<file path="src/rtl/cic_integrator_chain_if.sv">
// I/Q sample bus for the CIC integrator cascade.
// Carries the sample handshake, clear and scaled results.
interface cic_integrator_chain_if #(
  parameter int IN_WIDTH  = 16,
  parameter int OUT_WIDTH = 16
);
  logic                        i_clear;
  logic signed [IN_WIDTH-1:0]  i_inph_data;
  logic signed [IN_WIDTH-1:0]  i_quad_data;
  logic                        i_valid;
  logic                        o_ready;
  logic signed [OUT_WIDTH-1:0] o_inph_data;
  logic signed [OUT_WIDTH-1:0] o_quad_data;
  logic                        o_valid;
  logic                        i_ready;

  modport master (
    output i_clear,
    output i_inph_data,
    output i_quad_data,
    output i_valid,
    output i_ready,
    input  o_ready,
    input  o_inph_data,
    input  o_quad_data,
    input  o_valid
  );

  modport slave (
    input  i_clear,
    input  i_inph_data,
    input  i_quad_data,
    input  i_valid,
    input  i_ready,
    output o_ready,
    output o_inph_data,
    output o_quad_data,
    output o_valid
  );
endinterface

</file>
<file path="src/rtl/cic_integrator_chain.sv">
// Multi-stage I/Q integrator cascade for the interpolating CIC.
// Wrapping accumulators, shared valid pipeline, stall and scaler.
module cic_integrator_chain #(
  parameter int IN_WIDTH   = 16,
  parameter int NUM_STAGES = 3,
  parameter int ACC_WIDTH  = 32,
  parameter int OUT_WIDTH  = 16,
  parameter int ROUND_MODE = 0
) (
  input logic                   i_clock,
  input logic                   i_reset,
  cic_integrator_chain_if.slave bus
);
  localparam int D = ACC_WIDTH - OUT_WIDTH;

  typedef logic [ACC_WIDTH-1:0] acc_t;

  if (NUM_STAGES < 1 || NUM_STAGES > 8) begin : g_bad_stages
    $error("cic_integrator_chain: NUM_STAGES out of 1..8");
  end
  if (ACC_WIDTH < IN_WIDTH) begin : g_bad_acc
    $error("cic_integrator_chain: ACC_WIDTH < IN_WIDTH");
  end
  if (OUT_WIDTH > ACC_WIDTH) begin : g_bad_out
    $error("cic_integrator_chain: OUT_WIDTH > ACC_WIDTH");
  end

  acc_t [NUM_STAGES-1:0] inph_acc_q;
  acc_t [NUM_STAGES-1:0] inph_acc_d;
  acc_t [NUM_STAGES-1:0] quad_acc_q;
  acc_t [NUM_STAGES-1:0] quad_acc_d;
  acc_t [NUM_STAGES-1:0] inph_src;
  acc_t [NUM_STAGES-1:0] quad_src;

  logic [NUM_STAGES-1:0] vld_q;
  logic [NUM_STAGES-1:0] vld_d;
  logic [NUM_STAGES-1:0] up_vld;

  logic [OUT_WIDTH-1:0] inph_out_q;
  logic [OUT_WIDTH-1:0] inph_out_d;
  logic [OUT_WIDTH-1:0] quad_out_q;
  logic [OUT_WIDTH-1:0] quad_out_d;
  logic [OUT_WIDTH-1:0] inph_scl;
  logic [OUT_WIDTH-1:0] quad_scl;

  logic out_vld_q;
  logic out_vld_d;

  acc_t inph_ext;
  acc_t quad_ext;

  assign inph_ext = acc_t'($signed(bus.i_inph_data));
  assign quad_ext = acc_t'($signed(bus.i_quad_data));

  // Stage 1 integrates the new sample; later stages the previous accumulator.
  always_comb begin
    inph_src    = '0;
    quad_src    = '0;
    up_vld      = '0;
    inph_src[0] = inph_ext;
    quad_src[0] = quad_ext;
    up_vld[0]   = bus.i_valid;
    for (int s = 1; s < NUM_STAGES; s++) begin
      inph_src[s] = inph_acc_q[s-1];
      quad_src[s] = quad_acc_q[s-1];
      up_vld[s]   = vld_q[s-1];
    end
  end

  if (D == 0) begin : g_pass
    assign inph_scl = inph_acc_q[NUM_STAGES-1];
    assign quad_scl = quad_acc_q[NUM_STAGES-1];
  end else if (ROUND_MODE == 0) begin : g_trunc
    assign inph_scl = inph_acc_q[NUM_STAGES-1][ACC_WIDTH-1:D];
    assign quad_scl = quad_acc_q[NUM_STAGES-1][ACC_WIDTH-1:D];
  end else begin : g_round
    localparam acc_t HALF = acc_t'(1) << (D - 1);
    acc_t inph_rnd;
    acc_t quad_rnd;
    assign inph_rnd = inph_acc_q[NUM_STAGES-1] + HALF;
    assign quad_rnd = quad_acc_q[NUM_STAGES-1] + HALF;
    assign inph_scl = inph_rnd[ACC_WIDTH-1:D];
    assign quad_scl = quad_rnd[ACC_WIDTH-1:D];
  end

  // Advance every token-holding stage unless stalled; clear wins over all.
  always_comb begin
    inph_acc_d = inph_acc_q;
    quad_acc_d = quad_acc_q;
    vld_d      = vld_q;
    inph_out_d = inph_out_q;
    quad_out_d = quad_out_q;
    out_vld_d  = out_vld_q;
    if (bus.i_clear) begin
      inph_acc_d = '0;
      quad_acc_d = '0;
      vld_d      = '0;
      inph_out_d = '0;
      quad_out_d = '0;
      out_vld_d  = 1'b0;
    end else if (bus.i_ready) begin
      for (int s = 0; s < NUM_STAGES; s++) begin
        if (up_vld[s]) begin
          inph_acc_d[s] = inph_acc_q[s] + inph_src[s];
          quad_acc_d[s] = quad_acc_q[s] + quad_src[s];
        end
      end
      vld_d     = up_vld;
      out_vld_d = vld_q[NUM_STAGES-1];
      if (vld_q[NUM_STAGES-1]) begin
        inph_out_d = inph_scl;
        quad_out_d = quad_scl;
      end
    end
  end

  // Accumulator, valid pipeline and output registers.
  always_ff @(posedge i_clock or posedge i_reset) begin
    if (i_reset) begin
      inph_acc_q <= '0;
      quad_acc_q <= '0;
      vld_q      <= '0;
      inph_out_q <= '0;
      quad_out_q <= '0;
      out_vld_q  <= 1'b0;
    end else begin
      inph_acc_q <= inph_acc_d;
      quad_acc_q <= quad_acc_d;
      vld_q      <= vld_d;
      inph_out_q <= inph_out_d;
      quad_out_q <= quad_out_d;
      out_vld_q  <= out_vld_d;
    end
  end

  assign bus.o_ready     = bus.i_ready;
  assign bus.o_inph_data = inph_out_q;
  assign bus.o_quad_data = quad_out_q;
  assign bus.o_valid     = out_vld_q;

endmodule
</file>
<file path="src/flat_wrapper.sv">
// flat-port wrapper written by rule: the top's interface ports become plain ports
module cic_integrator_chain_flat 
#(
  parameter int IN_WIDTH   = 16,
  parameter int NUM_STAGES = 3,
  parameter int ACC_WIDTH  = 32,
  parameter int OUT_WIDTH  = 16,
  parameter int ROUND_MODE = 0
)
  (i_clock, i_reset, bus_i_clear, bus_i_inph_data, bus_i_quad_data, bus_i_valid, bus_i_ready, bus_o_ready, bus_o_inph_data, bus_o_quad_data, bus_o_valid);
  cic_integrator_chain_if #(.IN_WIDTH(IN_WIDTH), .OUT_WIDTH(OUT_WIDTH)) bus_i ();
  input logic i_clock;
  input logic i_reset;
  input wire logic [$bits(bus_i.i_clear)-1:0] bus_i_clear;
  input wire logic [$bits(bus_i.i_inph_data)-1:0] bus_i_inph_data;
  input wire logic [$bits(bus_i.i_quad_data)-1:0] bus_i_quad_data;
  input wire logic [$bits(bus_i.i_valid)-1:0] bus_i_valid;
  input wire logic [$bits(bus_i.i_ready)-1:0] bus_i_ready;
  output wire logic [$bits(bus_i.o_ready)-1:0] bus_o_ready;
  output wire logic [$bits(bus_i.o_inph_data)-1:0] bus_o_inph_data;
  output wire logic [$bits(bus_i.o_quad_data)-1:0] bus_o_quad_data;
  output wire logic [$bits(bus_i.o_valid)-1:0] bus_o_valid;
  assign bus_i.i_clear = bus_i_clear;
  assign bus_i.i_inph_data = bus_i_inph_data;
  assign bus_i.i_quad_data = bus_i_quad_data;
  assign bus_i.i_valid = bus_i_valid;
  assign bus_i.i_ready = bus_i_ready;
  assign bus_o_ready = bus_i.o_ready;
  assign bus_o_inph_data = bus_i.o_inph_data;
  assign bus_o_quad_data = bus_i.o_quad_data;
  assign bus_o_valid = bus_i.o_valid;
  cic_integrator_chain #(.IN_WIDTH(IN_WIDTH), .NUM_STAGES(NUM_STAGES), .ACC_WIDTH(ACC_WIDTH), .OUT_WIDTH(OUT_WIDTH), .ROUND_MODE(ROUND_MODE)) u_core (.i_clock(i_clock), .i_reset(i_reset), .bus(bus_i));
endmodule
</file>
<file path="config.mk">
export PLATFORM = ihp-sg13g2
export DESIGN_NAME = cic_integrator_chain_flat
export DESIGN_NICKNAME = d
export VERILOG_FILES = /design/src/rtl/cic_integrator_chain_if.sv /design/src/rtl/cic_integrator_chain.sv /design/src/flat_wrapper.sv
export SDC_FILE = /design/constraint.sdc
export NUM_CORES = 1
export LEC_CHECK = 0
export ABC_AREA = 1
export CORE_ASPECT_RATIO = 1.75
export CORE_MARGIN = 20
export CORE_UTILIZATION = 65
export DETAILED_ROUTE_END_ITERATION = 10
export DONT_BUFFER_PORTS = 1
export PLACE_DENSITY = 0.83
export SETUP_SLACK_MARGIN = 0.15
export SYNTH_ARGS = -nofsm -noshare
export SYNTH_HDL_FRONTEND = slang
export SYNTH_SLANG_ARGS = --single-unit
</file>
<file path="constraint.sdc">
create_clock -name i_clock -period 11.8 [get_ports i_clock]
set_input_delay 0.59 -clock i_clock [delete_from_list [all_inputs] [get_ports i_clock]]
set_output_delay 0.59 -clock i_clock [all_outputs]
set_load 0.02 [all_outputs]
</file>
<file path="ihp-sg13g2_excerpts/config.mk">
# Excerpt of ihp-sg13g2/config.mk
# The design's config.mk overrides what is set with ?=.
export DONT_USE_CELLS += \
sg13g2_lgcp_1 \
sg13g2_sighold \
sg13g2_slgcp_1 \
sg13g2_dfrbp_2
export IO_PLACER_V ?= Metal2
export IO_PLACER_H ?= Metal3
export MIN_ROUTING_LAYER    ?= Metal2
export MAX_ROUTING_LAYER    ?= Metal5
</file>
<file path="ihp-sg13g2_excerpts/tech.lef">
# Excerpt of ihp-sg13g2/lef/sg13g2_tech.lef
LAYER Metal1
  TYPE ROUTING ;
  DIRECTION HORIZONTAL ;
  PITCH 0.42 ;
  WIDTH 0.16 ;
END Metal1
LAYER Metal2
  TYPE ROUTING ;
  DIRECTION VERTICAL ;
  PITCH 0.48 ;
  WIDTH 0.20 ;
END Metal2
LAYER Metal3
  TYPE ROUTING ;
  DIRECTION HORIZONTAL ;
  PITCH 0.42 ;
  WIDTH 0.20 ;
END Metal3
LAYER Metal4
  TYPE ROUTING ;
  DIRECTION VERTICAL ;
  PITCH 0.48 ;
  WIDTH 0.20 ;
END Metal4
LAYER Metal5
  TYPE ROUTING ;
  DIRECTION HORIZONTAL ;
  PITCH 0.42 ;
  WIDTH 0.20 ;
END Metal5
# Excerpt of ihp-sg13g2/lef/sg13g2_stdcell.lef
SITE CoreSite
  CLASS CORE ;
  SIZE 0.48 BY 3.78 ;
END CoreSite
</file>
<file path="ihp-sg13g2_excerpts/setRC.tcl">
# Excerpt of ihp-sg13g2/setRC.tcl
# kohm/um and pF/um, for estimates until the routed wires are extracted.
set_layer_rc -layer Metal2 -resistance 2.53519E-03 -capacitance 1.69121E-04
set_layer_rc -layer Metal3 -resistance 1.54329E-03 -capacitance 1.82832E-04
set_layer_rc -layer Metal4 -resistance 6.31424E-04 -capacitance 1.66454E-04
set_layer_rc -layer Metal5 -resistance 6.84051E-04 -capacitance 8.57431E-05
set_wire_rc -signal -resistance 2.07259E-03 -capacitance 1.73072E-04
set_wire_rc -clock -resistance 2.48603E-03 -capacitance 1.44812E-04
</file>
<file path="ihp-sg13g2_excerpts/cells.lib">
/* Excerpt of the cell library that the flow read, with its values unchanged. It holds, for a
   selection of cell families, the type with the most total area after synthesis of run 1. It also
   covers part of the worst setup path after layout of run 1. Delay tables are given for some arcs
   of that path, cut to the rows and columns near its slews and loads. Further tables are examples,
   with their first few index points only. Everything else is left out. */
/* ihp-sg13g2/lib/sg13g2_stdcell_typ_1p20V_25C.lib */
library (sg13g2_stdcell_typ_1p20V_25C) {
  delay_model : table_lookup;
  capacitive_load_unit (1,pf);
  leakage_power_unit : "1pW";
  time_unit : "1ns";
  voltage_unit : "1V";
  nom_temperature : 25;
  nom_voltage : 1.2;
  operating_conditions (sg13g2_stdcell_typ_1p20V_25C) {
    process : 1;
    temperature : 25;
    voltage : 1.2;
  }
  power_lut_template (POWER_7x7ds1) {
    variable_1 : input_transition_time;
    variable_2 : total_output_net_capacitance;
  }
  lu_table_template (TIMING_DELAY_7x7ds1) {
    variable_1 : input_net_transition;
    variable_2 : total_output_net_capacitance;
  }
  power_lut_template (passive_POWER_7x1ds1) {
    variable_1 : input_transition_time;
  }
  cell (sg13g2_a21oi_1) {
    area : 9.072;
    cell_leakage_power : 114.477;
    pin (Y) {
      direction : "output";
      function : "!((A1*A2)+B1)";
    }
    pin (A1) {
      direction : "input";
      capacitance : 0.00301392;
    }
    pin (A2) {
      direction : "input";
      capacitance : 0.00304949;
    }
    pin (B1) {
      direction : "input";
      capacitance : 0.00287829;
    }
  }
  cell (sg13g2_dfrbpq_1) {
    area : 48.9888;
    cell_leakage_power : 510.516;
    pin (Q) {
      direction : "output";
      function : "IQ";
      timing () {
        related_pin : "CLK";
        timing_sense : non_unate;
        timing_type : rising_edge;
        cell_rise (TIMING_DELAY_7x7ds1) {
          index_1 ("0.0186, 0.0966");
          index_2 ("0.001, 0.0234");
          values ( \
            "0.156312, 0.221556", \
            "0.193883, 0.259702" \
          );
        }
      }
    }
    pin (CLK) {
      direction : "input";
      capacitance : 0.00276968;
      internal_power () {
        rise_power (passive_POWER_7x1ds1) {
          index_1 ("0.0186, 0.0966, 0.174");
          values ( \
            "0.0110468, 0.0106605, 0.0106869" \
          );
        }
      }
    }
    pin (D) {
      direction : "input";
      capacitance : 0.00141962;
    }
    pin (RESET_B) {
      direction : "input";
      capacitance : 0.00508666;
    }
    ff (IQ,IQN) {
      clear : "RESET_B'";
      clocked_on : "CLK";
      next_state : "D";
    }
  }
  cell (sg13g2_inv_1) {
    area : 5.4432;
    cell_leakage_power : 63.0032;
    pin (Y) {
      direction : "output";
      function : "!(A)";
    }
    pin (A) {
      direction : "input";
      capacitance : 0.00286745;
    }
  }
  cell (sg13g2_nand2_1) {
    area : 7.2576;
    cell_leakage_power : 81.2456;
    pin (Y) {
      direction : "output";
      function : "!(A*B)";
      internal_power () {
        related_pin : "B";
        rise_power (POWER_7x7ds1) {
          index_1 ("0.0186, 0.0966");
          index_2 ("0.001, 0.0234, 0.039");
          values ( \
            "0.00191815, 0.00206323, 0.00203896", \
            "0.00176814, 0.00192937, 0.00193448" \
          );
        }
      }
    }
    pin (A) {
      direction : "input";
      capacitance : 0.00288593;
    }
    pin (B) {
      direction : "input";
      capacitance : 0.00297812;
    }
  }
  cell (sg13g2_nand2_2) {
    area : 10.8864;
    pin (Y) {
      direction : "output";
      function : "!(A*B)";
      timing () {
        related_pin : "A";
        timing_sense : negative_unate;
        timing_type : combinational;
        cell_fall (TIMING_DELAY_7x7ds1) {
          index_1 ("0.0966, 0.174, 0.3294");
          index_2 ("0.001, 0.0468, 0.078");
          values ( \
            "0.0486642, 0.169885, 0.237191", \
            "0.0604594, 0.205843, 0.277278", \
            "0.0763355, 0.262417, 0.345925" \
          );
        }
      }
    }
    pin (A) {
      direction : "input";
      capacitance : 0.00559162;
    }
    pin (B) {
      direction : "input";
      capacitance : 0.00571313;
    }
  }
  cell (sg13g2_nand2b_2) {
    area : 14.5152;
    pin (Y) {
      direction : "output";
      function : "!(!A_N*B)";
      timing () {
        related_pin : "B";
        timing_sense : negative_unate;
        timing_type : combinational;
        cell_rise (TIMING_DELAY_7x7ds1) {
          index_1 ("0.0186, 0.0966");
          index_2 ("0.001, 0.0468");
          values ( \
            "0.0202435, 0.0865096", \
            "0.0386663, 0.129232" \
          );
        }
      }
    }
    pin (A_N) {
      direction : "input";
      capacitance : 0.00219968;
    }
    pin (B) {
      direction : "input";
      capacitance : 0.00561566;
    }
  }
  cell (sg13g2_nand3_1) {
    area : 9.072;
    pin (Y) {
      direction : "output";
      function : "!(A*B*C)";
      timing () {
        related_pin : "A";
        timing_sense : negative_unate;
        timing_type : combinational;
        cell_fall (TIMING_DELAY_7x7ds1) {
          index_1 ("0.0186, 0.0966, 0.174");
          index_2 ("0.001, 0.0234, 0.039");
          values ( \
            "0.0439296, 0.180243, 0.273306", \
            "0.0694206, 0.217081, 0.310674", \
            "0.0856332, 0.252329, 0.347774" \
          );
        }
      }
    }
    pin (A) {
      direction : "input";
      capacitance : 0.00287977;
    }
    pin (B) {
      direction : "input";
      capacitance : 0.00300949;
    }
    pin (C) {
      direction : "input";
      capacitance : 0.00297917;
    }
  }
  cell (sg13g2_nand3b_1) {
    area : 12.7008;
    pin (Y) {
      direction : "output";
      function : "!(!A_N*B*C)";
      timing () {
        related_pin : "B";
        timing_sense : negative_unate;
        timing_type : combinational;
        cell_fall (TIMING_DELAY_7x7ds1) {
          index_1 ("0.0186, 0.0966, 0.174");
          index_2 ("0.001, 0.0234");
          values ( \
            "0.0562315, 0.19242", \
            "0.0810279, 0.225939", \
            "0.0980159, 0.25704" \
          );
        }
      }
    }
    pin (A_N) {
      direction : "input";
      capacitance : 0.00222256;
    }
    pin (B) {
      direction : "input";
      capacitance : 0.00297309;
    }
    pin (C) {
      direction : "input";
      capacitance : 0.00298984;
    }
  }
  cell (sg13g2_o21ai_1) {
    area : 9.072;
    cell_leakage_power : 126.64;
    pin (Y) {
      direction : "output";
      function : "!((A1+A2)*B1)";
      timing () {
        related_pin : "A1";
        timing_sense : negative_unate;
        timing_type : combinational;
        cell_rise (TIMING_DELAY_7x7ds1) {
          index_1 ("0.0186, 0.0966");
          index_2 ("0.001, 0.0234");
          values ( \
            "0.0668415, 0.223627", \
            "0.0953483, 0.256032" \
          );
        }
      }
    }
    pin (A1) {
      direction : "input";
      capacitance : 0.00337155;
    }
    pin (A2) {
      direction : "input";
      capacitance : 0.0033406;
    }
    pin (B1) {
      direction : "input";
      capacitance : 0.00320963;
    }
  }
}
</file>
The excerpt's cells in the synthesized netlist of run 1:

Instances and area
* dfrbpq_1: count 228, area of all instances 11169.4 µm²
* nand2_1: count 599, area of all instances 4347.3 µm²
* o21ai_1: count 298, area of all instances 2703.5 µm²
* inv_1: count 433, area of all instances 2356.9 µm²
* nand3_1: count 199, area of all instances 1805.3 µm²
* a21oi_1: count 188, area of all instances 1705.5 µm²
* nand2_2: count 131, area of all instances 1426.1 µm²
* nand3b_1: count 85, area of all instances 1079.6 µm²
* nand2b_2: count 6, area of all instances 87.1 µm²
* other types (23): count 383, area of all instances 3839.3 µm²
* total: count 2550, area of all instances 30520.0 µm²

Slew, load and delay along the final worst setup path of run 1:

With extracted wires. A load is pins plus wire; the timer also models wire resistance, so a delay can differ from the table's value at that load.

* path type: reg2reg
* clock arrival at the launching flip-flop: 0.2535 ns

Arc by arc
* dfrbpq_1: timing arc CLK to Q, transitions rise to rise, input wire delay 0.0000 ns, input transition 0.0244 ns, fanout 3, load capacitance 0.0202 pF, arc delay 0.2150 ns
* nand2_2: timing arc B to Y, transitions rise to fall, input wire delay 0.0004 ns, input transition 0.0895 ns, fanout 4, load capacitance 0.0160 pF, arc delay 0.0916 ns
* o21ai_1: timing arc A1 to Y, transitions fall to rise, input wire delay 0.0001 ns, input transition 0.0672 ns, fanout 3, load capacitance 0.0133 pF, arc delay 0.1723 ns
* nand2_2: timing arc A to Y, transitions rise to fall, input wire delay 0.0001 ns, input transition 0.1622 ns, fanout 2, load capacitance 0.0101 pF, arc delay 0.0867 ns
* nand2b_2: timing arc B to Y, transitions fall to rise, input wire delay 0.0001 ns, input transition 0.0632 ns, fanout 2, load capacitance 0.0088 pF, arc delay 0.0444 ns
* nand3b_1: timing arc B to Y, transitions rise to fall, input wire delay 0.0001 ns, input transition 0.0357 ns, fanout 2, load capacitance 0.0098 pF, arc delay 0.1157 ns
* nand2_2: timing arc A to Y, transitions fall to rise, input wire delay 0.0001 ns, input transition 0.1041 ns, fanout 2, load capacitance 0.0090 pF, arc delay 0.0560 ns
* nand3_1: timing arc A to Y, transitions rise to fall, input wire delay 0.0001 ns, input transition 0.0433 ns, fanout 2, load capacitance 0.0129 pF, arc delay 0.1262 ns
* nand2_2: timing arc A to Y, transitions fall to rise, input wire delay 0.0001 ns, input transition 0.1273 ns, fanout 2, load capacitance 0.0079 pF, arc delay 0.0575 ns
* nand3_1: timing arc A to Y, transitions rise to fall, input wire delay 0.0001 ns, input transition 0.0451 ns, fanout 2, load capacitance 0.0115 pF, arc delay 0.1180 ns
* nand2_2: timing arc A to Y, transitions fall to rise, input wire delay 0.0001 ns, input transition 0.1163 ns, fanout 2, load capacitance 0.0085 pF, arc delay 0.0571 ns
* nand3_1: timing arc A to Y, transitions rise to fall, input wire delay 0.0001 ns, input transition 0.0445 ns, fanout 2, load capacitance 0.0081 pF, arc delay 0.0969 ns
* (+11 left out)
* nand3_1: timing arc A to Y, transitions rise to fall, input wire delay 0.0001 ns, input transition 0.0445 ns, fanout 2, load capacitance 0.0083 pF, arc delay 0.0980 ns
* nand2_1: timing arc A to Y, transitions fall to rise, input wire delay 0.0001 ns, input transition 0.0927 ns, fanout 2, load capacitance 0.0077 pF, arc delay 0.0680 ns
* nand3_1: timing arc A to Y, transitions rise to fall, input wire delay 0.0000 ns, input transition 0.0530 ns, fanout 2, load capacitance 0.0150 pF, arc delay 0.1436 ns
* nand2_2: timing arc A to Y, transitions fall to rise, input wire delay 0.0001 ns, input transition 0.1452 ns, fanout 2, load capacitance 0.0086 pF, arc delay 0.0621 ns
* nand3_1: timing arc A to Y, transitions rise to fall, input wire delay 0.0001 ns, input transition 0.0491 ns, fanout 2, load capacitance 0.0074 pF, arc delay 0.0943 ns
* nand2_1: timing arc A to Y, transitions fall to rise, input wire delay 0.0001 ns, input transition 0.0872 ns, fanout 2, load capacitance 0.0077 pF, arc delay 0.0662 ns
* nand3_1: timing arc A to Y, transitions rise to fall, input wire delay 0.0001 ns, input transition 0.0522 ns, fanout 2, load capacitance 0.0098 pF, arc delay 0.1101 ns
* nand2_2: timing arc A to Y, transitions fall to rise, input wire delay 0.0001 ns, input transition 0.1083 ns, fanout 2, load capacitance 0.0083 pF, arc delay 0.0552 ns
* nand2_1: timing arc A to Y, transitions rise to fall, input wire delay 0.0001 ns, input transition 0.0428 ns, fanout 1, load capacitance 0.0069 pF, arc delay 0.0636 ns
* nand2b_2: timing arc B to Y, transitions fall to rise, input wire delay 0.0001 ns, input transition 0.0540 ns, fanout 1, load capacitance 0.0045 pF, arc delay 0.0345 ns
* nand3_1: timing arc A to Y, transitions rise to fall, input wire delay 0.0000 ns, input transition 0.0296 ns, fanout 1, load capacitance 0.0064 pF, arc delay 0.0806 ns
* nand2_2: timing arc A to Y, transitions fall to rise, input wire delay 0.0001 ns, input transition 0.0864 ns, fanout 1, load capacitance 0.0044 pF, arc delay 0.0429 ns

* arrival: 3.5379 ns
* data required time: 11.9377 ns
* setup slack: 8.3998 ns

==> metrics.log, run 1 <==
[metrics] flops & latches, synth: 228
[metrics] areal power density over the cells: 62.5 nW/um^2
[metrics] Tcrit/Tclk final: 0.288
[metrics] Bufs on Longest Clock Path: 3
[metrics] tapcell count: 0
[metrics] DR vias/cell: 6.49
[metrics] clock transition at the registers of the reported paths: 0.02 ns
[metrics] GRT Resource Usage Total: 0.121
[metrics] skew final: 0.00820 ns
[metrics] most area-hungry cell type in the Yosys netlist: dfrbpq_1
[metrics] maximum frequency from static timing analysis: 294 MHz
[metrics] Port Buf Inserts: 0
[metrics] Metal3 wire length: 20500 um
[metrics] worst-margin pin slew: 0.481 ns
[metrics] smallest hold slack: 0.299 ns
[metrics] routability congestion estimate from global placement: 0.492
[metrics] post-synth net total: 2587
[metrics] highest metal layer with signal wires: Metal5
[metrics] dpl cell area: 30000 sq um
[metrics] Antenna Diode Count: 0
[metrics] Commonest cells post-synth: nand2_1 (599), inv_1 (433), o21ai_1 (298)
[metrics] cells resized by post-CTS repair: 0
[metrics] cell at the slowest stage of the critical path: dfrbpq_1
[metrics] cells taking the most area after synthesis: dfrbpq_1 (37%), nand2_1 (14%), o21ai_1 (8.9%), inv_1 (7.7%), nand3_1 (5.9%)
[metrics] most used cell, CP: nand3_1
[metrics] pins over their fanout limit: 0
[metrics] Total Nets Final: 2613
[metrics] clock root buffer: buf_16
[metrics] maximum capacitance violations: 0
[metrics] static leakage: 1080 nW
[metrics] Max Transition Viols Final: 0
[metrics] type of the tightest min-delay check: reg2reg
[metrics] DIE HEIGHT: 327 um
[metrics] pin count of the biggest net entering global routing: 31
[metrics] Yosys top cell area share: 0.366
[metrics] worst-case headroom to the max-slew limit: 0.808
[metrics] global-route congestion overflow total: 0
[metrics] Non-Filler Instances: 2578
[metrics] total of hold buffers inserted after clock tree synthesis: 0
[metrics] top-count cell post-synth: nand2_1
[metrics] count of yosys warnings during synthesis: 1
[metrics] critical path capture point type: register
[metrics] crit path DAT: 3.54 ns
[metrics] # DRC: 0
[metrics] TritonCTS clock tree: built
[metrics] signed area change from the synthesized netlist to the final layout: 4.28%
[metrics] layout cell share with drive strength beyond 1: 0.0799
[metrics] insertion delay of the later-clocked pin in the worst-skew pair: 0.26 ns
[metrics] Data required, critical path: 11.94 ns
[metrics] Main synth FF type: dfrbpq_1
[metrics] die width: 204 um
[metrics] number of setup buffers added after CTS: 0
[metrics] antenna violations before repair: 0
[metrics] synthesized area: 30500 sq um
[metrics] global-route wire length before repair: 97200 um
[metrics] Metal4 routed wirelength: 6580 um
[metrics] Initial Utilization: 0.660
[metrics] DR vias: 16700
[metrics] final design area excluding fillers: 31800 sq um
[metrics] min cycle time layout: 3.40 ns
[metrics] result of the run: finished, final reports clean
[metrics] number of nets with antenna violations after detailed routing: 0
[metrics] slowest cell delay on critical path: 0.21 ns
[metrics] post-synthesis sequential area ratio: 0.366
[metrics] top fanout value on the critical path: 4
[metrics] number of clock buffers inserted by TritonCTS: 38
[metrics] CP Launch Type: register
[metrics] Die Footprint: 66600 sq um
[metrics] final sum of negative setup slack: 0 ns
[metrics] detailed-routing wirelength on Metal2: 34600 um
[metrics] worst vdd ir: 0.00213 V
[metrics] area inside the core boundary: 46300 sq um
[metrics] Site Rows: 75
[metrics] final setup violation count: 0
[metrics] startpoint-to-endpoint class of the critical path: reg2reg
[metrics] TritonRoute pass-1 iters: 5
[metrics] RSZ-0062 raised after global routing: false
[metrics] endpoints failing hold: 0
[metrics] count of cell types in the netlist: 32
[metrics] via count of the first global-routing pass: 14900
[metrics] number of cells in the design after placement: 2536
[metrics] cell count after synthesis: 2550
[metrics] Avg WL per Cell: 23.9 um
[metrics] total wire length after detailed routing: 61700 um
[metrics] syn avg cell area: 12.0 sq um
[metrics] H-tree depth: 3
[metrics] total clock sinks: 228
[metrics] Boundary Pins: 71
[metrics] drt initial violations: 1160
[metrics] HPWL after detailed placement: 48700 um
-- kinds of logic (layout without fill, tap and decap cells) --
logic type	Yosys count	count (layout)	synth area share
DFF	228	228	0.366
buffers and inverters	561	589	0.124
xor gates and xnor gates	41	41	0.0195
AOI/OAI and AO/OA	500	500	0.151
and+or+nand+nor	1220	1220	0.340
-- power by group --
part	switching, W	internal (W)
Clock	0.000249	0.000506
Combinational	0.0000996	0.0000486
Sequential	0.0000149	0.00107
-- through the flow --
| stage | power (W) | setup WS (ns) | utilization |
|---|---|---|---|
| floorplan | 0.00122 | 7.14 | - |
| global placement | 0.00123 | 8.48 | 0.647 |
| detailed placement | 0.00124 | 8.36 | 0.647 |
| CTS | 0.00199 | 8.48 | 0.688 |
| global route | 0.00204 | 8.08 | 0.688 |
| finish | 0.00199 | 8.40 | 0.688 |
-- registers in the layout, summed over array words and instances (netlist names) --
name / count
u_core.inph_acc_q: 96
u_core.quad_acc_q: 96
u_core.bus.o_inph_data: 16
u_core.bus.o_quad_data: 16
u_core.vld_q: 3
u_core.bus.o_valid: 1
-- critical path: cells and delay by family, from the launching register on --
kind,cells,cell delay (ns)
compound gates,1,0.17
flops,1,0.21
simple gates,33,2.91
-- routing by layer --
layer / up-vias / global-route usage
Metal1: 8271 / -
Metal2: 7532 / 0.360
Metal3: 937 / 0.139
Metal4: 2 / 0.0124
Metal5: - / 0
-- final cells by class --
type	count	area (sq um)
Multi-Input combinational cell	1761	15600
Fill cell	2335	14400
Sequential cell	228	11200
Inverter	450	2500
Clock buffer	41	1860
Timing Repair Buffer	97	704
Clock inverter	1	10.9
-- cell usage in the layout (no fill, tap or decap), types with 2 or more instances in the layout --
master / instances
and2_1: 11
xnor2_1: 7
inv_4: 4
inv_2: 13
nand3b_1: 85
buf_1: 97
buf_16: 41
a221oi_1: 2
nor3_1: 2
nand2b_2: 6
nor2_1: 104
inv_1: 433
nand3_1: 199
dfrbpq_1: 228
nor2b_1: 29
nand2_2: 131
nor2_2: 5
a21oi_1: 188
nand2b_1: 44
xor2_1: 34
o21ai_1: 298
nand4_1: 2
a21o_1: 9
a21oi_2: 3
nand2_1: 599
-- path summary, 6_finish.rpt --
kind	from	endpoint	slack [ns]	cells after the start
setup / recovery	u_core.inph_acc_q[0]$_DFFE_PP0P_	u_core.inph_acc_q[62]$_DFFE_PP0P_	8.40	34
hold / removal	u_core.quad_acc_q[64]$_DFFE_PP0P_	u_core.quad_acc_q[64]$_DFFE_PP0P_	0.30	2
setup reg to reg	u_core.inph_acc_q[0]$_DFFE_PP0P_	u_core.inph_acc_q[62]$_DFFE_PP0P_	8.40	34
hold reg to reg	u_core.quad_acc_q[64]$_DFFE_PP0P_	u_core.quad_acc_q[64]$_DFFE_PP0P_	0.30	2
max in group asynchronous	i_reset	u_core.inph_acc_q[24]$_DFFE_PP0P_	10.07	5
min in group asynchronous	i_reset	u_core.bus.o_quad_data[15]$_DFFE_PP0P_	0.74	1
Note: power is estimated with default switching activity, not from simulation.
==> inputs of run 2 (changes only) <==
==> constraint.sdc (replaced) <==
create_clock -name i_clock -period 3.5 [get_ports i_clock]
set_input_delay 0.175 -clock i_clock [delete_from_list [all_inputs] [get_ports i_clock]]
set_output_delay 0.175 -clock i_clock [all_outputs]
set_load 0.02 [all_outputs]
==> metrics.log, run 2 (synthesis results as in run 1) <==
[metrics] result of the run: finished with violations
[metrics] violations in the final reports: negative setup slack
[metrics] busiest grt layer: Metal2
[metrics] areal power density over the cells: 201 nW/um^2 (+220%)
[metrics] clock transition at the registers of the reported paths: 0.03 ns (about the same)
[metrics] routability congestion estimate from global placement: 0.501 (+2.0%)
[metrics] Metal3 wire length: 21700 um (+5.9%)
[metrics] cell at the slowest stage of the critical path: dfrbpq_1
[metrics] DIE HEIGHT: 327 um (unchanged)
[metrics] buffer and inverter count on the worst path: 39 (+39)
[metrics] Die Footprint: 66600 sq um (unchanged)
[metrics] switching portion of total power: 0.185 (+0.00226)
[metrics] maximum capacitance violations: 0 (unchanged)
[metrics] clock root buffer: buf_16
[metrics] Bufs on Longest Clock Path: 3 (unchanged)
[metrics] Total Nets Final: 2830 (+8.3%)
[metrics] Finished Core Util: 0.726 (+0.0380)
[metrics] number of cells in the design after placement: 2537 (+0.039%)
[metrics] detailed-routing wirelength on Metal2: 37200 um (+7.5%)
[metrics] area inside the core boundary: 46300 sq um (unchanged)
[metrics] origin of the critical flop-to-flop path: u_core.inph_acc_q[65]$_DFFE_PP0P_
[metrics] Port Buf Inserts: 0 (unchanged)
[metrics] fin worst setup slack: -0.345 ns (-8.75 ns)
[metrics] area taken by flip-flops and latches: 11200 sq um (+0.13%)
[metrics] GRT Resource Usage Total: 0.122 (+0.000724)
[metrics] signed area change from the synthesized netlist to the final layout: 10.0%
[metrics] top fanout value on the critical path: 3 (-1)
[metrics] total clock sinks: 228 (unchanged)
[metrics] skew final: 0.00674 ns (-0.00146 ns)
[metrics] reg-to-reg slack, setup: -0.35 ns (-8.75 ns)
[metrics] static leakage: 1010 nW (-6.8%)
[metrics] Metal4 layer usage reported by global route: 0.0154 (+0.00296)
[metrics] DR vias: 18100 (+8.1%)
[metrics] worst hold path endpoint: u_core.quad_acc_q[0]$_DFFE_PP0P_
[metrics] antenna violations before repair: 0 (unchanged)
[metrics] register share of total power: 0.543 (-0.003)
[metrics] share of total power in the clock network: 0.379 (about the same)
[metrics] H-tree depth: 3 (unchanged)
[metrics] total net switching power: 0.00125 W (+240%)
[metrics] pins over their fanout limit: 0 (unchanged)
[metrics] total wire length after detailed routing: 69100 um (+12%)
[metrics] pin count of the biggest net entering global routing: 31 (unchanged)
[metrics] tapcell count: 0 (unchanged)
[metrics] Tcrit/Tclk final: 1.10 (+0.811)
[metrics] Avg WL per Cell: 24.7 um (+3.2%)
[metrics] path depth of the worst reg2reg path: 43 (+26%)
[metrics] largest registers: u_core.inph_acc_q: 96 flops, u_core.quad_acc_q: 96 flops
[metrics] layout cell share with drive strength beyond 1: 0.0919 (+0.0120)
[metrics] number of clock buffers inserted by TritonCTS: 38 (unchanged)
[metrics] GR Metal2 Demand/Resource: 0.362 (+0.00263)
[metrics] slowest cell delay on critical path: 0.24 ns (+0.03 ns)
[metrics] drt initial violations: 1377 (+19%)
[metrics] Boundary Pins: 71 (unchanged)
[metrics] startpoint-to-endpoint class of the critical path: reg2reg
[metrics] Site Rows: 75 (unchanged)
[metrics] worst-case headroom to the max-slew limit: 0.820 (+0.0122)
[metrics] via count of the first global-routing pass: 15000 (+0.54%)
[metrics] most used cell, CP: buf_1
[metrics] Non-Filler Instances: 2795 (+8.4%)
[metrics] TritonCTS clock tree: built
[metrics] final sum of negative setup slack: -0.345 ns (-0.345 ns)
[metrics] Data required, critical path: 3.60 ns (-8.34 ns)
[metrics] most common cell after layout, fill and taps aside: nand2_1
[metrics] cell class contributing the biggest share of worst-path delay: buffers and inverters
[metrics] Metal3 Usage GRT: 0.137 (-0.00180)
[metrics] Antenna Diode Count: 0 (unchanged)
[metrics] number of nets with antenna violations after detailed routing: 0 (unchanged)
[metrics] # DRC: 0 (unchanged)
[metrics] number of instances on the worst hold path: 2 (unchanged)
[metrics] DR vias/cell: 6.48 (-0.29%)
[metrics] Metal4 routed wirelength: 10100 um (+54%)
[metrics] type of the tightest min-delay check: in2reg
[metrics] worst vdd ir: 0.00990 V (+370%)
[metrics] Initial Utilization: 0.660 (unchanged)
[metrics] endpoints failing hold: 0 (unchanged)
[metrics] filler cell count in the final layout: 2172 (-7.0%)
[metrics] internal power: 0.00549 W (+240%)
[metrics] startpoint of the lowest-slack hold path: bus_i_quad_data[0]
[metrics] worst-margin pin slew: 0.451 ns (-0.0305 ns)
[metrics] global-route congestion overflow total: 0 (unchanged)
[metrics] critical path capture point type: register
[metrics] smallest hold slack: 0.0581 ns (-0.241 ns)
[metrics] insertion delay of the later-clocked pin in the worst-skew pair: 0.26 ns (about the same)
[metrics] die width: 204 um (unchanged)
[metrics] commonest cells after routing, fill and taps aside: nand2_1 (571), inv_1 (431), buf_1 (312)
[metrics] endpoint of the worst register-to-register path: u_core.inph_acc_q[66]$_DFFE_PP0P_
[metrics] combinational cell fraction of total power: 0.078 (+0.003)
[metrics] area taken by multi-input logic gates: 15700 sq um (+1.0%)
[metrics] min cycle time layout: 3.85 ns (+0.445 ns)
[metrics] Max Transition Viols Final: 0 (unchanged)
[metrics] total of hold buffers inserted after clock tree synthesis: 0 (unchanged)
[metrics] TritonRoute pass-1 iters: 5 (unchanged)
[metrics] HPWL after detailed placement: 49000 um (+0.56%)
[metrics] CP Launch Type: register
[metrics] crit path DAT: 3.94 ns (+0.40 ns)
[metrics] global-route wire length before repair: 97900 um (+0.76%)
[metrics] maximum frequency from static timing analysis: 260 MHz (-12%)
[metrics] RSZ-0062 raised after global routing: true
[metrics] final setup violation count: 1 (+1)
run 2: worst reg2reg max path: cells and delay by family, from the launching register on:
family | cells | stage delay (ns)
AOI/OAI and AO/OA | 2 | 0.32
buffers and inverters | 39 | 3.00
DFF | 1 | 0.24
and+or+nand+nor | 2 | 0.12
run 2: worst max-delay path by stage:
stage | from | to | slack, ns | cells past startpoint
2_1_floorplan | u_core.quad_acc_q[0]$_DFFE_PP0P_ | u_core.quad_acc_q[62]$_DFFE_PP0P_ | 0.70 | 35
3_3_place_gp | u_core.inph_acc_q[0]$_DFFE_PP0P_ | u_core.inph_acc_q[62]$_DFFE_PP0P_ | 0.40 | 34
3_5_place_dp | u_core.inph_acc_q[0]$_DFFE_PP0P_ | u_core.inph_acc_q[62]$_DFFE_PP0P_ | 0.29 | 34
4_1_cts | u_core.quad_acc_q[32]$_DFFE_PP0P_ | u_core.quad_acc_q[63]$_DFFE_PP0P_ | 0.26 | 36
5_1_grt | u_core.inph_acc_q[65]$_DFFE_PP0P_ | u_core.inph_acc_q[66]$_DFFE_PP0P_ | -0.45 | 43
6_report | u_core.inph_acc_q[65]$_DFFE_PP0P_ | u_core.inph_acc_q[66]$_DFFE_PP0P_ | -0.35 | 43
run 2: cell type report:
| cell class | instances | area share |
|---|---|---|
| Clock buffer | 41 | 0.0554 |
| Clock inverter | 1 | 0.000324 |
| Inverter | 450 | 0.0746 |
| Multi-Input combinational cell | 1761 | 0.469 |
| Sequential cell | 228 | 0.333 |
| Timing Repair Buffer | 314 | 0.0680 |
run 2: routing by layer:
metal	up-vias	share of wire
Metal1	8689	-
Metal2	8123	0.54
Metal3	1273	0.31
Metal4	13	0.15
Metal5	-	0.00048
run 2: power groups by stage:
stage               Sequential [W]  Combinational (W)  Clock (W)
floorplan                  0.00367           0.000430          0
detailed placement         0.00369           0.000488          0
global route               0.00367           0.000586    0.00264
finish                     0.00366           0.000527    0.00255
global placement           0.00369           0.000469          0
CTS                        0.00366           0.000494    0.00254
run 2: repair_timing:
action / CTS / global route
gates resized for setup: 0 / 50
endpoints found under the setup margin: 0 / 34
endpoints found under the hold margin: 0 / 0
setup buffers: 0 / 216
run 2: per-stage QoR:
stage	power, W	area, sq um	setup slack [ns]
floorplan	0.00410	30500	0.701
global placement	0.00416	30000	0.402
detailed placement	0.00418	30000	0.292
CTS	0.00669	31800	0.260
global route	0.00689	33600	-0.453
finish	0.00674	33600	-0.345
==> inputs of run 3 (changes only) <==
--- a/config.mk
+++ b/config.mk
@@ -6,11 +6,13 @@
 export NUM_CORES = 1
 export LEC_CHECK = 0
 export ABC_AREA = 1
+export CAP_MARGIN = 25
 export CORE_ASPECT_RATIO = 1.75
 export CORE_MARGIN = 20
 export CORE_UTILIZATION = 65
 export DETAILED_ROUTE_END_ITERATION = 10
 export DONT_BUFFER_PORTS = 1
+export MAX_ROUTING_LAYER = Metal4
 export PLACE_DENSITY = 0.83
 export SETUP_SLACK_MARGIN = 0.15
 export SYNTH_ARGS = -nofsm -noshare
==> constraint.sdc (replaced) <==
create_clock -name i_clock -period 4.1 [get_ports i_clock]
set_input_delay 0.205 -clock i_clock [delete_from_list [all_inputs] [get_ports i_clock]]
set_output_delay 0.205 -clock i_clock [all_outputs]
set_load 0.02 [all_outputs]
==> metrics.log, run 3 (synthesis results as in run 1) <==
[metrics] register share of total power: 0.547 (+0.004)
[metrics] total net switching power: 0.00103 W (-17%)
[metrics] area taken by flip-flops and latches: 11200 sq um (-0.13%)
[metrics] worst-margin pin slew: 0.555 ns (+0.105 ns)
[metrics] pin count of the biggest net entering global routing: 31 (unchanged)
[metrics] drt initial violations: 1026 (-25%)
[metrics] Site Rows: 75 (unchanged)
[metrics] GRT Resource Usage Total: 0.166 (+0.0440)
[metrics] Die Footprint: 66600 sq um (unchanged)
[metrics] pins over their fanout limit: 0 (unchanged)
[metrics] antenna violations before repair: 0 (unchanged)
[metrics] result of the run: finished, final reports clean
[metrics] worst vdd ir: 0.00289 V (-71%)
[metrics] Port Buf Inserts: 0 (unchanged)
[metrics] filler cell count in the final layout: 2351 (+8.2%)
[metrics] signed area change from the synthesized netlist to the final layout: 4.29%
[metrics] # DRC: 0 (unchanged)
[metrics] type of the tightest min-delay check: in2reg
[metrics] total wire length after detailed routing: 60800 um (-12%)
[metrics] most common cell after layout, fill and taps aside: nand2_1
[metrics] final setup violation count: 0 (-1)
[metrics] RSZ-0062 raised after global routing: false
[metrics] final sum of negative setup slack: 0 ns (+0.345 ns)
[metrics] maximum frequency from static timing analysis: 293 MHz (+13%)
[metrics] Avg WL per Cell: 23.6 um (-4.6%)
[metrics] final design area excluding fillers: 31800 sq um (-5.2%)
[metrics] area taken by multi-input logic gates: 15600 sq um (-1.0%)
[metrics] H-tree depth: 3 (unchanged)
[metrics] areal power density over the cells: 180 nW/um^2 (-11%)
[metrics] combinational cell fraction of total power: 0.074 (-0.004)
[metrics] Bufs on Longest Clock Path: 3 (unchanged)
[metrics] global-route wire length before repair: 96300 um (-1.7%)
[metrics] maximum capacitance violations: 0 (unchanged)
[metrics] number of clock buffers inserted by TritonCTS: 38 (unchanged)
[metrics] skew final: 0.00886 ns (+0.00212 ns)
[metrics] share of total power in the clock network: 0.379 (about the same)
[metrics] clock transition at the registers of the reported paths: 0.03 ns (about the same)
[metrics] TritonRoute pass-1 iters: 5 (unchanged)
[metrics] static leakage: 1080 nW (+7.1%)
[metrics] Initial Utilization: 0.660 (unchanged)
[metrics] number of nets with antenna violations after detailed routing: 0 (unchanged)
[metrics] Antenna Diode Count: 0 (unchanged)
[metrics] internal power: 0.00468 W (-15%)
[metrics] tapcell count: 0 (unchanged)
[metrics] total of hold buffers inserted after clock tree synthesis: 0 (unchanged)
[metrics] via count of the first global-routing pass: 14900 (-1.1%)
[metrics] Total Nets Final: 2613 (-7.7%)
[metrics] Worst Setup Slack post-DPL: 0.853 ns (+0.562 ns)
[metrics] Boundary Pins: 71 (unchanged)
[metrics] Data required, critical path: 4.24 ns (+0.64 ns)
[metrics] CP Launch Type: register
[metrics] min cycle time layout: 3.41 ns (-0.435 ns)
[metrics] fin worst setup slack: 0.689 ns (+1.03 ns)
[metrics] endpoints failing hold: 0 (unchanged)
[metrics] global-route congestion overflow total: 0 (unchanged)
[metrics] DR vias/cell: 6.36 (-1.8%)
[metrics] switching portion of total power: 0.181 (-0.00398)
[metrics] die width: 204 um (unchanged)
[metrics] commonest cells after routing, fill and taps aside: nand2_1 (599), inv_1 (432), o21ai_1 (298)
[metrics] total clock sinks: 228 (unchanged)
[metrics] number of setup buffers added after CTS: 0 (unchanged)
[metrics] Tcrit/Tclk final: 0.832 (-0.267)
[metrics] DIE HEIGHT: 327 um (unchanged)
[metrics] critical path capture point type: register
[metrics] HPWL after detailed placement: 48600 um (-0.84%)
[metrics] cell at the slowest stage of the critical path: dfrbpq_1
[metrics] insertion delay of the later-clocked pin in the worst-skew pair: 0.26 ns (about the same)
[metrics] cells resized by post-CTS repair: 0 (unchanged)
[metrics] dpl cell area: 30000 sq um (about the same)
[metrics] startpoint-to-endpoint class of the critical path: reg2reg
[metrics] clock root buffer: buf_16
[metrics] DR vias: 16400 (-9.4%)
[metrics] layout cell share with drive strength beyond 1: 0.0803 (-0.0117)
[metrics] most used cell, CP: nand2_2
[metrics] largest registers: u_core.inph_acc_q: 96 flops, u_core.quad_acc_q: 96 flops
[metrics] TritonCTS clock tree: built
[metrics] crit path DAT: 3.55 ns (-0.39 ns)
[metrics] routability congestion estimate from global placement: 0.616 (+23%)
[metrics] worst-case headroom to the max-slew limit: 0.779 (-0.0418)
[metrics] slowest cell delay on critical path: 0.22 ns (-0.02 ns)
[metrics] Max Transition Viols Final: 0 (unchanged)
[metrics] area inside the core boundary: 46300 sq um (unchanged)
[metrics] top fanout value on the critical path: 4 (+1)
==> run 3: changes by cell type in the layout (fill, tap and decap cells not counted) <==
cell,change
buf_1,-215
nand2_1,+28
nand2_2,-28
a21oi_1,+10
a21oi_2,-10
dfrbpq_1,+8
dfrbpq_2,-8
buf_2,-2
inv_1,+1
inv_2,-1
nor2_1,+1
nor2_2,-1
==> run 3: path summary, 6_finish.rpt <==
path | end | startpoint | slack [ns] | cells after the start
max | u_core.quad_acc_q[62]$_DFFE_PP0P_ | u_core.quad_acc_q[32]$_DFFE_PP0P_ | 0.69 | 34
min | u_core.quad_acc_q[0]$_DFFE_PP0P_ | bus_i_quad_data[0] | 0.08 | 2
max reg2reg | u_core.quad_acc_q[62]$_DFFE_PP0P_ | u_core.quad_acc_q[32]$_DFFE_PP0P_ | 0.69 | 34
min reg2reg | u_core.vld_q[0]$_DFFE_PP0P_ | u_core.vld_q[0]$_DFFE_PP0P_ | 0.30 | 2
max in group asynchronous | u_core.quad_acc_q[13]$_DFFE_PP0P_ | i_reset | 2.73 | 6
min in group asynchronous | u_core.inph_acc_q[45]$_DFFE_PP0P_ | i_reset | 0.15 | 1
==> run 3: critical path, delay by kind of cell (launching register included) <==
family / cells / cell delay, ns
simple gates: 33 / 2.86
flops: 1 / 0.22
compound gates: 1 / 0.19
==> run 3: layout make-up <==
class	instances	share of cell area
clock buffers	41	0.0584
repair buffers	97	0.0221
inverters	450	0.0787
flip-flops and latches	228	0.351
clock inverters	1	0.000342
multi-input cells	1761	0.490
==> run 3: power groups by stage <==
stage	logic (W)	clock network (W)	registers, W
2_1_floorplan	0.000367	0	0.00313
3_3_place_gp	0.000400	0	0.00315
3_5_place_dp	0.000414	0	0.00315
4_1_cts	0.000418	0.00217	0.00312
5_1_grt	0.000473	0.00225	0.00313
6_report	0.000423	0.00217	0.00312
==> run 3: metrics by stage <==
stage / utilization / power, W / hold WS, ns / std cells
after floorplan: - / 0.00350 / 0.276 / 2550
after global placement: 0.647 / 0.00355 / 0.287 / 2536
after detailed placement: 0.647 / 0.00356 / 0.291 / 2536
after CTS: 0.688 / 0.00572 / 0.0486 / 2578
after global routing: 0.688 / 0.00586 / 0.0413 / 2578
final: 0.688 / 0.00571 / 0.0848 / 2578
==> run 3: metal layers <==
metal / wire [um] / global-route usage / share of wire
Metal5: 0 / - / 0
Metal4: 5710 / 0.0144 / 0.094
Metal3: 19800 / 0.134 / 0.32
Metal2: 35300 / 0.357 / 0.58
